### config.mk
export PLATFORM = asap7
export DESIGN_NAME = tub_scan_driver
export DESIGN_NICKNAME = d
export VERILOG_FILES = /design/src/rtl/tub_pkg.sv /design/src/rtl/tub_scan_prescaler.sv /design/src/rtl/tub_scan_driver.sv
export SDC_FILE = /design/constraint.sdc
export NUM_CORES = 1
export LEC_CHECK = 0
export BUFFER_PORTS_ARGS = -buffer_cell BUFx2_ASAP7_75t_R
export CAP_MARGIN = 20
export CORE_MARGIN = 1
export CORE_UTILIZATION = 45
export CORNER = TC
export CTS_CLUSTER_DIAMETER = 10
export CTS_CLUSTER_SIZE = 25
export DETAILED_ROUTE_END_ITERATION = 10
export PLACE_DENSITY = 0.67
export SLEW_MARGIN = 15
export SYNTH_ARGS = -nofsm -noshare
export SYNTH_HDL_FRONTEND = slang
export SYNTH_SLANG_ARGS = --single-unit
### constraint.sdc
# times in ps, capacitances in fF
create_clock -name clk -period 1010 [get_ports clk]
set_clock_uncertainty 10 [all_clocks]
set_input_delay 252.5 -clock clk [delete_from_list [all_inputs] [get_ports clk]]
set_output_delay 252.5 -clock clk [all_outputs]
set_load 1 [all_outputs]
### src/rtl/tub_pkg.sv
// Shared constants and types for the tube display path.
// The upstream difference/abs-value stage uses the same segment codes.
package tub_pkg;

    localparam logic [7:0] SEG_BLANK      = 8'h00;
    localparam int         DEF_NUM_DIGITS = 8;

    typedef enum logic {
        PH_BLANK = 1'b0,
        PH_SHOW  = 1'b1
    } phase_e;

    // Segment byte layout: bit7..0 = a,b,c,d,e,f,g,dp, active-high.
    localparam logic [7:0] SEG_MINUS = 8'h02;
    localparam logic [7:0] SEG_DP    = 8'h01;

    function automatic logic [7:0] seg_digit(input logic [3:0] d);
        logic [7:0] s;
        case (d)
            4'd0:    s = 8'hFC;
            4'd1:    s = 8'h60;
            4'd2:    s = 8'hDA;
            4'd3:    s = 8'hF2;
            4'd4:    s = 8'h66;
            4'd5:    s = 8'hB6;
            4'd6:    s = 8'hBE;
            4'd7:    s = 8'hE0;
            4'd8:    s = 8'hFE;
            4'd9:    s = 8'hF6;
            default: s = SEG_BLANK;
        endcase
        return s;
    endfunction

    // A single-digit array still needs a one-bit index.
    function automatic int idx_width(input int n);
        return (n > 1) ? $clog2(n) : 1;
    endfunction

endpackage

### src/rtl/tub_scan_prescaler.sv
// Slot counter and digit index for the tube scan; both freeze while disabled.
// Exports the frame boundary strobes used for snapshot and frame_done.
module tub_scan_prescaler
    import tub_pkg::*;
#(
    parameter int NUM_DIGITS = DEF_NUM_DIGITS,
    parameter int DIV_CNT    = 100000,
    parameter int CNT_W      = $clog2(DIV_CNT),
    parameter int IDX_W      = idx_width(NUM_DIGITS)
) (
    input  logic             clk,
    input  logic             rst_n,
    input  logic             en_i,
    output logic [CNT_W-1:0] cnt_o,
    output logic [IDX_W-1:0] idx_o,
    output logic             frame_start_o,
    output logic             frame_end_o
);

    localparam logic [CNT_W-1:0] CNT_MAX = CNT_W'(DIV_CNT - 1);
    localparam logic [IDX_W-1:0] IDX_MAX = IDX_W'(NUM_DIGITS - 1);

    logic [CNT_W-1:0] cnt_q, cnt_d;
    logic [IDX_W-1:0] idx_q, idx_d;
    logic             cnt_wrap;
    logic             idx_wrap;

    assign cnt_wrap = (cnt_q == CNT_MAX);
    assign idx_wrap = (idx_q == IDX_MAX);

    always_comb begin
        cnt_d = cnt_q;
        idx_d = idx_q;
        if (en_i) begin
            if (cnt_wrap) begin
                cnt_d = '0;
                idx_d = idx_wrap ? '0 : idx_q + 1'b1;
            end else begin
                cnt_d = cnt_q + 1'b1;
            end
        end
    end

    always_ff @(posedge clk or negedge rst_n) begin
        if (!rst_n) begin
            cnt_q <= '0;
            idx_q <= '0;
        end else begin
            cnt_q <= cnt_d;
            idx_q <= idx_d;
        end
    end

    assign cnt_o         = cnt_q;
    assign idx_o         = idx_q;
    assign frame_start_o = (cnt_q == '0) && (idx_q == '0);
    assign frame_end_o   = cnt_wrap && idx_wrap;

endmodule

### src/rtl/tub_scan_driver.sv
// Multiplexes per-digit segment bytes onto a shared bus with one-hot selects.
// Inputs are snapshotted once per frame; each slot opens with a blanking gap.
module tub_scan_driver
    import tub_pkg::*;
#(
    parameter int NUM_DIGITS = DEF_NUM_DIGITS,
    parameter int DIV_CNT    = 100000,
    parameter int BLANK_CYC  = 2000
) (
    input  logic                    clk,
    input  logic                    rst_n,
    input  logic                    scan_en,
    input  logic [8*NUM_DIGITS-1:0] seg_in,
    input  logic [NUM_DIGITS-1:0]   digit_en,
    output logic [NUM_DIGITS-1:0]   tub_sel,
    output logic [7:0]              tub_control,
    output logic                    frame_done
);

    localparam int CNT_W = $clog2(DIV_CNT);
    localparam int IDX_W = idx_width(NUM_DIGITS);

    logic [CNT_W-1:0] cnt;
    logic [IDX_W-1:0] idx;
    logic             frame_start;
    logic             frame_end;

    tub_scan_prescaler #(
        .NUM_DIGITS (NUM_DIGITS),
        .DIV_CNT    (DIV_CNT),
        .CNT_W      (CNT_W),
        .IDX_W      (IDX_W)
    ) u_prescaler (
        .clk           (clk),
        .rst_n         (rst_n),
        .en_i          (scan_en),
        .cnt_o         (cnt),
        .idx_o         (idx),
        .frame_start_o (frame_start),
        .frame_end_o   (frame_end)
    );

    logic [NUM_DIGITS-1:0][7:0] seg_q, seg_d;
    logic [NUM_DIGITS-1:0]      en_q, en_d;
    logic                       snap;

    assign snap = scan_en && frame_start;
    assign seg_d = snap ? seg_in : seg_q;
    assign en_d  = snap ? digit_en : en_q;

    always_ff @(posedge clk or negedge rst_n) begin
        if (!rst_n) begin
            seg_q <= '0;
            en_q  <= '0;
        end else begin
            seg_q <= seg_d;
            en_q  <= en_d;
        end
    end

    phase_e phase;

    generate
        if (BLANK_CYC == 0) begin : g_no_blank
            assign phase = PH_SHOW;
        end else begin : g_blank
            localparam logic [CNT_W-1:0] BLANK_END = CNT_W'(BLANK_CYC);
            assign phase = (cnt < BLANK_END) ? PH_BLANK : PH_SHOW;
        end
    endgenerate

    // Decode against the shadow next-state so a capture and the first shown
    // cycle can coincide when there is no blanking gap.
    logic [NUM_DIGITS-1:0] hit;

    generate
        for (genvar gi = 0; gi < NUM_DIGITS; gi++) begin : g_hit
            assign hit[gi] = (phase == PH_SHOW) && en_d[gi] && (idx == IDX_W'(gi));
        end
    endgenerate

    logic [NUM_DIGITS-1:0] sel_q, sel_d;
    logic [7:0]            ctrl_q, ctrl_d;
    logic                  done_q, done_d;

    always_comb begin
        sel_d  = '0;
        ctrl_d = SEG_BLANK;
        done_d = 1'b0;
        if (scan_en) begin
            sel_d  = hit;
            done_d = frame_end;
            for (int i = 0; i < NUM_DIGITS; i++) begin
                if (hit[i]) begin
                    ctrl_d = ctrl_d | seg_d[i];
                end
            end
        end
    end

    always_ff @(posedge clk or negedge rst_n) begin
        if (!rst_n) begin
            sel_q  <= '0;
            ctrl_q <= SEG_BLANK;
            done_q <= 1'b0;
        end else begin
            sel_q  <= sel_d;
            ctrl_q <= ctrl_d;
            done_q <= done_d;
        end
    end

    assign tub_sel     = sel_q;
    assign tub_control = ctrl_q;
    assign frame_done  = done_q;

endmodule

==> results of run 1 <==
[per-stage QoR]
| step | setup slack [ps] | instance area (um2) |
|---|---|---|
| after floorplan | 453 | 83.7 |
| after global placement | 341 | 91.1 |
| after detailed placement | 335 | 91.1 |
| after CTS | 407 | 92.7 |
| after global routing | 387 | 92.7 |
| final | 390 | 92.7 |
[registers in the layout (all words and copies together), names as in the netlist]
| register | count |
|---|---|
| u_prescaler.idx_o | 3 |
| tub_sel | 8 |
| seg_q | 64 |
| frame_done | 1 |
| tub_control | 8 |
| en_q | 8 |
| u_prescaler.cnt_o | 17 |
[power breakdown]
part / internal (mW) / total [mW] / switching (mW)
Sequential: 0.0874 / 0.0979 / 0.0104
Combinational: 0.0162 / 0.0310 / 0.0148
Clock: 0.0268 / 0.0675 / 0.0408
[metal layers]
layer	routed length [um]	global-route usage [%]
M7	0	0
M2	595	19.6
M4	153	2.03
M3	887	19.4
M5	80	3.45
M6	0	0
[cell families after synthesis]
logic type,synth area share [%]
AO/OA/AOI/OAI,27.2
XOR/XNOR,3.04
buffers and inverters,8.23
flip-flops,52.3
other,0.0554
AND/OR/NAND/NOR,9.19
[worst max-delay path by stage]
| stage | from | to | depth (start not counted) |
|---|---|---|---|
| 2_1_floorplan | scan_en | u_prescaler.cnt_o[15] | 8 |
| 3_3_place_gp | scan_en | tub_control[5] | 8 |
| 3_5_place_dp | scan_en | tub_control[4] | 8 |
| 4_1_cts | scan_en | tub_control[4] | 8 |
| 5_1_grt | scan_en | tub_control[6] | 8 |
| 6_report | scan_en | tub_control[6] | 8 |
[layout make-up]
class | count | area share, %
clock inverters | 3 | 0.236
well taps | 96 | 3.02
inverters | 90 | 4.28
tie cells | 109 | 5.14
flip-flops and latches | 109 | 44.6
repair buffers | 96 | 7.64
multi-input cells | 294 | 33.6
clock buffers | 13 | 1.56
[worst max-delay path, delay by kind of cell]
kind	cells	cell delay, ps
buffers and inverters	2	112
AND/OR/NAND/NOR	4	182
AO/OA/AOI/OAI	2	92
[cell usage after synthesis]
master         n
NAND2x1        9
TIEHIx1        1
OR2x2          4
OR5x1          3
OR4x1         16
OA31x2         8
INVx3          1
AO22x1        16
AND2x2        15
NOR2x1        11
AND3x1         2
XOR2x2         8
BUFx2         30
OA21x2        72
DFFASRHQNx1  109
AO21x2         1
AND4x1         8
OA211x2       34
OR3x1         10
OAI21x1        3
INVx1         89
AO21x1        67
XNOR2x2        7
BUFx3          4
==> flow_summary.yaml, run 1 <==
worst_setup_path:
  reg2reg_from: "u_prescaler.cnt_o[11]"
  startpoint_type: "primary input"
  worst_path_most_repeated_cell: "AND4x1"
  required_ps: 1061
  cp_cell_sequence: "BUFx2 > AND4x1 > AND4x1 > NAND2x1 > BUFx3 > OA211x2 > OR4x1 > OA31x2"
  critPathKind: "primary input to register"
  r2r_cells: 8
  r2r-end: "tub_control[6]"
  critPathMaxStageDelay_ps: 77
  end_kind: "register"
  crit_slowest_cell: "AND4x1"
  reg2reg_setup_slack_ps: 507
  path_max_fanout: 78
  cp.arrival_ps: 671
timing:
  worstMarginPinSlew_ps: 204
  fmax_mhz: 1610
  timing.final.crit_share_pct: 61.4
  hold_viol: 0
  period_minus_slack_ps: 620
  worst_hold_slack_ps: 59.2
  setup_viol: 0
  maxSlewHeadroom_pct: 36.2
  final_max_slew_viol_count: 0
  rsz0062_at_grt: "no"
  setup_tns_ps: 0
global_routing:
  overflow: 0
  grt_usage_pct: 9.13
  grt_max_degree: 79
  grt_pass1_wl_um: 2650
  grt_pass1_vias: 5243
route:
  viasPerCell: 6.96
  drc_errors: 0
  finalWirelength_um: 1720
  drtIter0Drc: 231
  num_vias: 5639
  dr.pass1.iters: 3
  wire_per_inst_um: 2.12
  ant_nets: 0
final_layout:
  n_fill_cell: 920
  fin_nets: 784
  seq_area_um2: 41.3
  finalNonFillerCells: 810
  diodes: 0
  area_delta_synth_final_pct: 17.4
  multiInputGateArea_um2: 31.1
  fin_util_pct: 54.3
  final_cell_mix: "DFFASRHQNx1, TIEHIx1, BUFx2, INVx1, OA21x2"
  drive_above_1_share_pct: 36.7
floorplan:
  chipWidth_um: 15.3
  num_rows: 48
  die-area_um2: 233
  io_pins: 92
  start_util_pct: 46.3
  core_um2: 171
  dieHeight_um: 15.3
clock_tree:
  cts.reportedPaths.clkPinSlew_ps: 29
  worstSkewPairLatency_ps: 68
  cts_buffer_depth: 2
  post-cts-setup-buffers: 0
  clock-sinks: 109
  clockRootBuffer: "BUFx4"
  cts-htree-levels: 3
  postCtsHoldBufs: 0
  ctsResizeCount: 0
  cts_tree: "done"
  cts_made_buffers: 9
hold_path:
  holdCritPathClass: "register to register"
  hold_start: "en_q[2]"
  min_to: "en_q[2]"
  holdPathStages: 2
yosys:
  synth_top_area_share_pct: 52.3
  synth_cells: 528
  ys_seq_area_share_pct: 52.3
  synthTopCellsByArea: "DFFASRHQNx1, OA21x2, AO21x1"
  ys_ff_latch: 109
  syn-cell-area_um2: 79.0
  syn_avg_cell_area_um2: 0.150
  yosysWarningCount: 1
  synth_top_area_cell: "DFFASRHQNx1"
  synth.distinct_cells: 24
run_status:
  status: "complete, no violations"
place:
  hpwl_um: 1200
  placed_cells: 794
  gp_congestion: 0.572
  io_buffers: 91
power:
  leakagePower_nw: 69.4
  irDropWorstVdd_uv: 838
  power_uw: 196
  power_density_mw_per_mm2: 2120
run:
  cap_viol_max_count: 0
No activity file was read; power rests on OpenSTA's default activity.
==> run 2, diff against run 1 <==
--- a/config.mk
+++ b/config.mk
@@ -5,6 +5,7 @@
 export SDC_FILE = /design/constraint.sdc
 export NUM_CORES = 1
 export LEC_CHECK = 0
+export ABC_AREA = 1
 export BUFFER_PORTS_ARGS = -buffer_cell BUFx2_ASAP7_75t_R
 export CAP_MARGIN = 20
 export CORE_MARGIN = 1
@@ -13,7 +14,7 @@
 export CTS_CLUSTER_DIAMETER = 10
 export CTS_CLUSTER_SIZE = 25
 export DETAILED_ROUTE_END_ITERATION = 10
-export PLACE_DENSITY = 0.67
+export PLACE_DENSITY = 0.69
 export SLEW_MARGIN = 15
 export SYNTH_ARGS = -nofsm -noshare
 export SYNTH_HDL_FRONTEND = slang
==> constraint.sdc (replaced) <==
# times in ps, capacitances in fF
create_clock -name clk -period 500 [get_ports clk]
set_clock_uncertainty 10 [all_clocks]
set_input_delay 125 -clock clk [delete_from_list [all_inputs] [get_ports clk]]
set_output_delay 125 -clock clk [all_outputs]
set_load 1 [all_outputs]
==> run 2 against run 1 <==
Net effect:
- worst setup slack worse by 330 ps
- clock-buffer cell count is 2 lower
- area after synthesis up 15%
- routed wire length is 5.5% higher
- cell area grew 14%
- sequential share of layout area shrank 5.6 points
- critical path depth up 3
- critical path type is now register to register
==> flow_summary.yaml, run 2 <==
route:
  drtIter0Drc: 101
  dr.pass1.iters: 4
  ant_nets: 0
  finalWirelength_um: 1810
  drc_errors: 0
  wire_per_inst_um: 1.93
  viasPerCell: 6.34
  num_vias: 5942
place:
  gp_congestion: 0.587
  hpwl_um: 1370
  io_buffers: 91
worst_setup_path:
  path_max_fanout: 40
  cp_cell_sequence: "INVx1 > NOR2x1 > NAND2x1 > NOR2x2 > BUFx6f > NAND2x2 > OAI21x1 > NAND2x1 > NAND2x1 > NOR2x1 > AOI21x1"
  setup.worst_path.start: "u_prescaler.idx_o[2]"
  critPathCapture: "tub_control[7]"
  reg2reg_setup_slack_ps: 64
  crit_slowest_cell: "DFFASRHQNx1"
  startpoint_type: "register"
  critPathKind: "register to register"
  r2r_cells: 11
  required_ps: 550
  end_kind: "register"
  reg2reg_from: "u_prescaler.idx_o[2]"
  r2r-end: "tub_control[7]"
  worst_path_most_repeated_cell: "NAND2x1"
  cp.arrival_ps: 486
  critPathMaxStageDelay_ps: 80
yosys:
  ys_seq_area_share_pct: 45.4
  synthTopCellsByArea: "DFFASRHQNx1, NAND2x1, AO21x1"
  synth_top_area_cell: "DFFASRHQNx1"
  yosysWarningCount: 1
  synth_top_area_share_pct: 45.4
  syn_avg_cell_area_um2: 0.144
  ys_ff_latch: 109
  async_reset_ff_share_pct: 100
  synth_cells: 633
  netlist_top_cells_count: "NAND2x1, DFFASRHQNx1, INVx1"
  syn-cell-area_um2: 91.0
  yosys.cell_count.top_type: "NAND2x1"
  synth-main-ff-cell: "DFFASRHQNx1"
  synth.distinct_cells: 28
clock_tree:
  postCtsHoldBufs: 0
  cts_made_buffers: 9
  cts_buffer_depth: 2
  cts-htree-levels: 3
  cts_tree: "done"
  ctsResizeCount: 0
  post-cts-setup-buffers: 0
  clockRootBuffer: "BUFx4"
  worstSkewPairLatency_ps: 68
  clock-sinks: 109
  cts.reportedPaths.clkPinSlew_ps: 32
floorplan:
  core_um2: 199
  chipWidth_um: 16.2
  io_pins: 92
  num_rows: 52
  start_util_pct: 45.8
  die-area_um2: 263
  dieHeight_um: 16.2
run:
  cap_viol_max_count: 0
hold_path:
  holdCritPathClass: "register to register"
run_status:
  status: "complete, no violations"
timing:
  worstMarginPinSlew_ps: 189
  maxSlewHeadroom_pct: 41.0
  timing.final.crit_share_pct: 87.2
  rsz0062_at_grt: "no"
  fmax_mhz: 2290
  final_max_slew_viol_count: 0
  setup_tns_ps: 0
  period_minus_slack_ps: 436
  hold_viol: 0
  setup_viol: 0
global_routing:
  overflow: 0
  grt_pass1_vias: 5683
  grt_max_degree: 74
  grt_usage_pct: 8.55
  grt_pass1_wl_um: 2890
final_layout:
  drive_above_1_share_pct: 22.4
  largest_reg_flops: 64
  area_delta_synth_final_pct: 16.6
  diodes: 0
  final_cell_mix: "NAND2x1, DFFASRHQNx1, TIEHIx1, BUFx2, INVx1"
  fin_nets: 903
  fin_util_pct: 53.4
  final_common_cell: "NAND2x1"
  largest-register: "seg_q"
power:
  irDropWorstVdd_uv: 1710
  power_density_mw_per_mm2: 4170
  leakagePower_nw: 84.1
## run 2: cell types whose count changed after synthesis, moves of 17 or more
cell	previous run	this run
INVx1	89	72
BUFx2	30	13
NAND2x1	9	160
AOI21x1	0	19
NOR2x1	11	32
OA21x2	72	1
OAI21x1	3	44
OA211x2	34	0
NAND2x2	0	35
## run 2: layer usage
metal | vias to the layer above | GRT usage (%) | wire, um
M2 | 3296 | 19.2 | 663
M7 | - | 0 | 0
M4 | 65 | 1.58 | 132
M3 | 318 | 18.1 | 944
M1 | 2263 | - | -
M5 | 0 | 2.75 | 70
M6 | 0 | 0 | 0
## run 2: worst min path at each step
stage	start	to	cells past startpoint
after floorplan	seg_q[40]	seg_q[40]	1
after global placement	seg_q[42]	seg_q[42]	1
after detailed placement	seg_q[47]	seg_q[47]	1
after CTS	seg_q[47]	seg_q[47]	1
after global routing	seg_q[46]	seg_q[46]	1
final	seg_q[47]	seg_q[47]	1
## run 2: cell type report
type	count	area [um2]
sequential	109	41.3
tie	109	4.77
clock buffer	11	1.30
clock inverter	5	0.700
fill	1061	92.6
tap	104	3.03
multi-input combinational	427	44.2
inverter	72	3.15
timing repair buffer	100	7.61
## run 2: power by group
group | internal [mW] | switching (mW)
clock | 0.0538 | 0.0896
combinational | 0.0305 | 0.0388
sequential | 0.215 | 0.0141
## run 2: metrics by stage
stage	cells	setup slack, ps	total power, mW	hold WS, ps	area, um2
CTS	937	66.9	0.444	44.4	106
detailed placement	921	48.8	0.306	45.6	104
finish	937	63.8	0.442	44.5	106
global placement	921	51.3	0.304	45.4	104
global route	937	43.9	0.457	45.4	106
floorplan	741	79.3	0.283	43.9	95.7
## run 2: cells by family after synthesis
logic type,share of synthesized area [%]
AND/OR/NAND/NOR,32.3
XOR/XNOR,1.59
buffers and inverters,5.98
AO/OA/AOI/OAI,14.7
other,0.0481
flip-flops,45.4
## run 2: worst max-delay path: cells and delay by family (launching register included)
kind            cells  cell delay, ps
simple gates        7             198
buf+inv             2              85
flops               1              80
compound gates      2              41
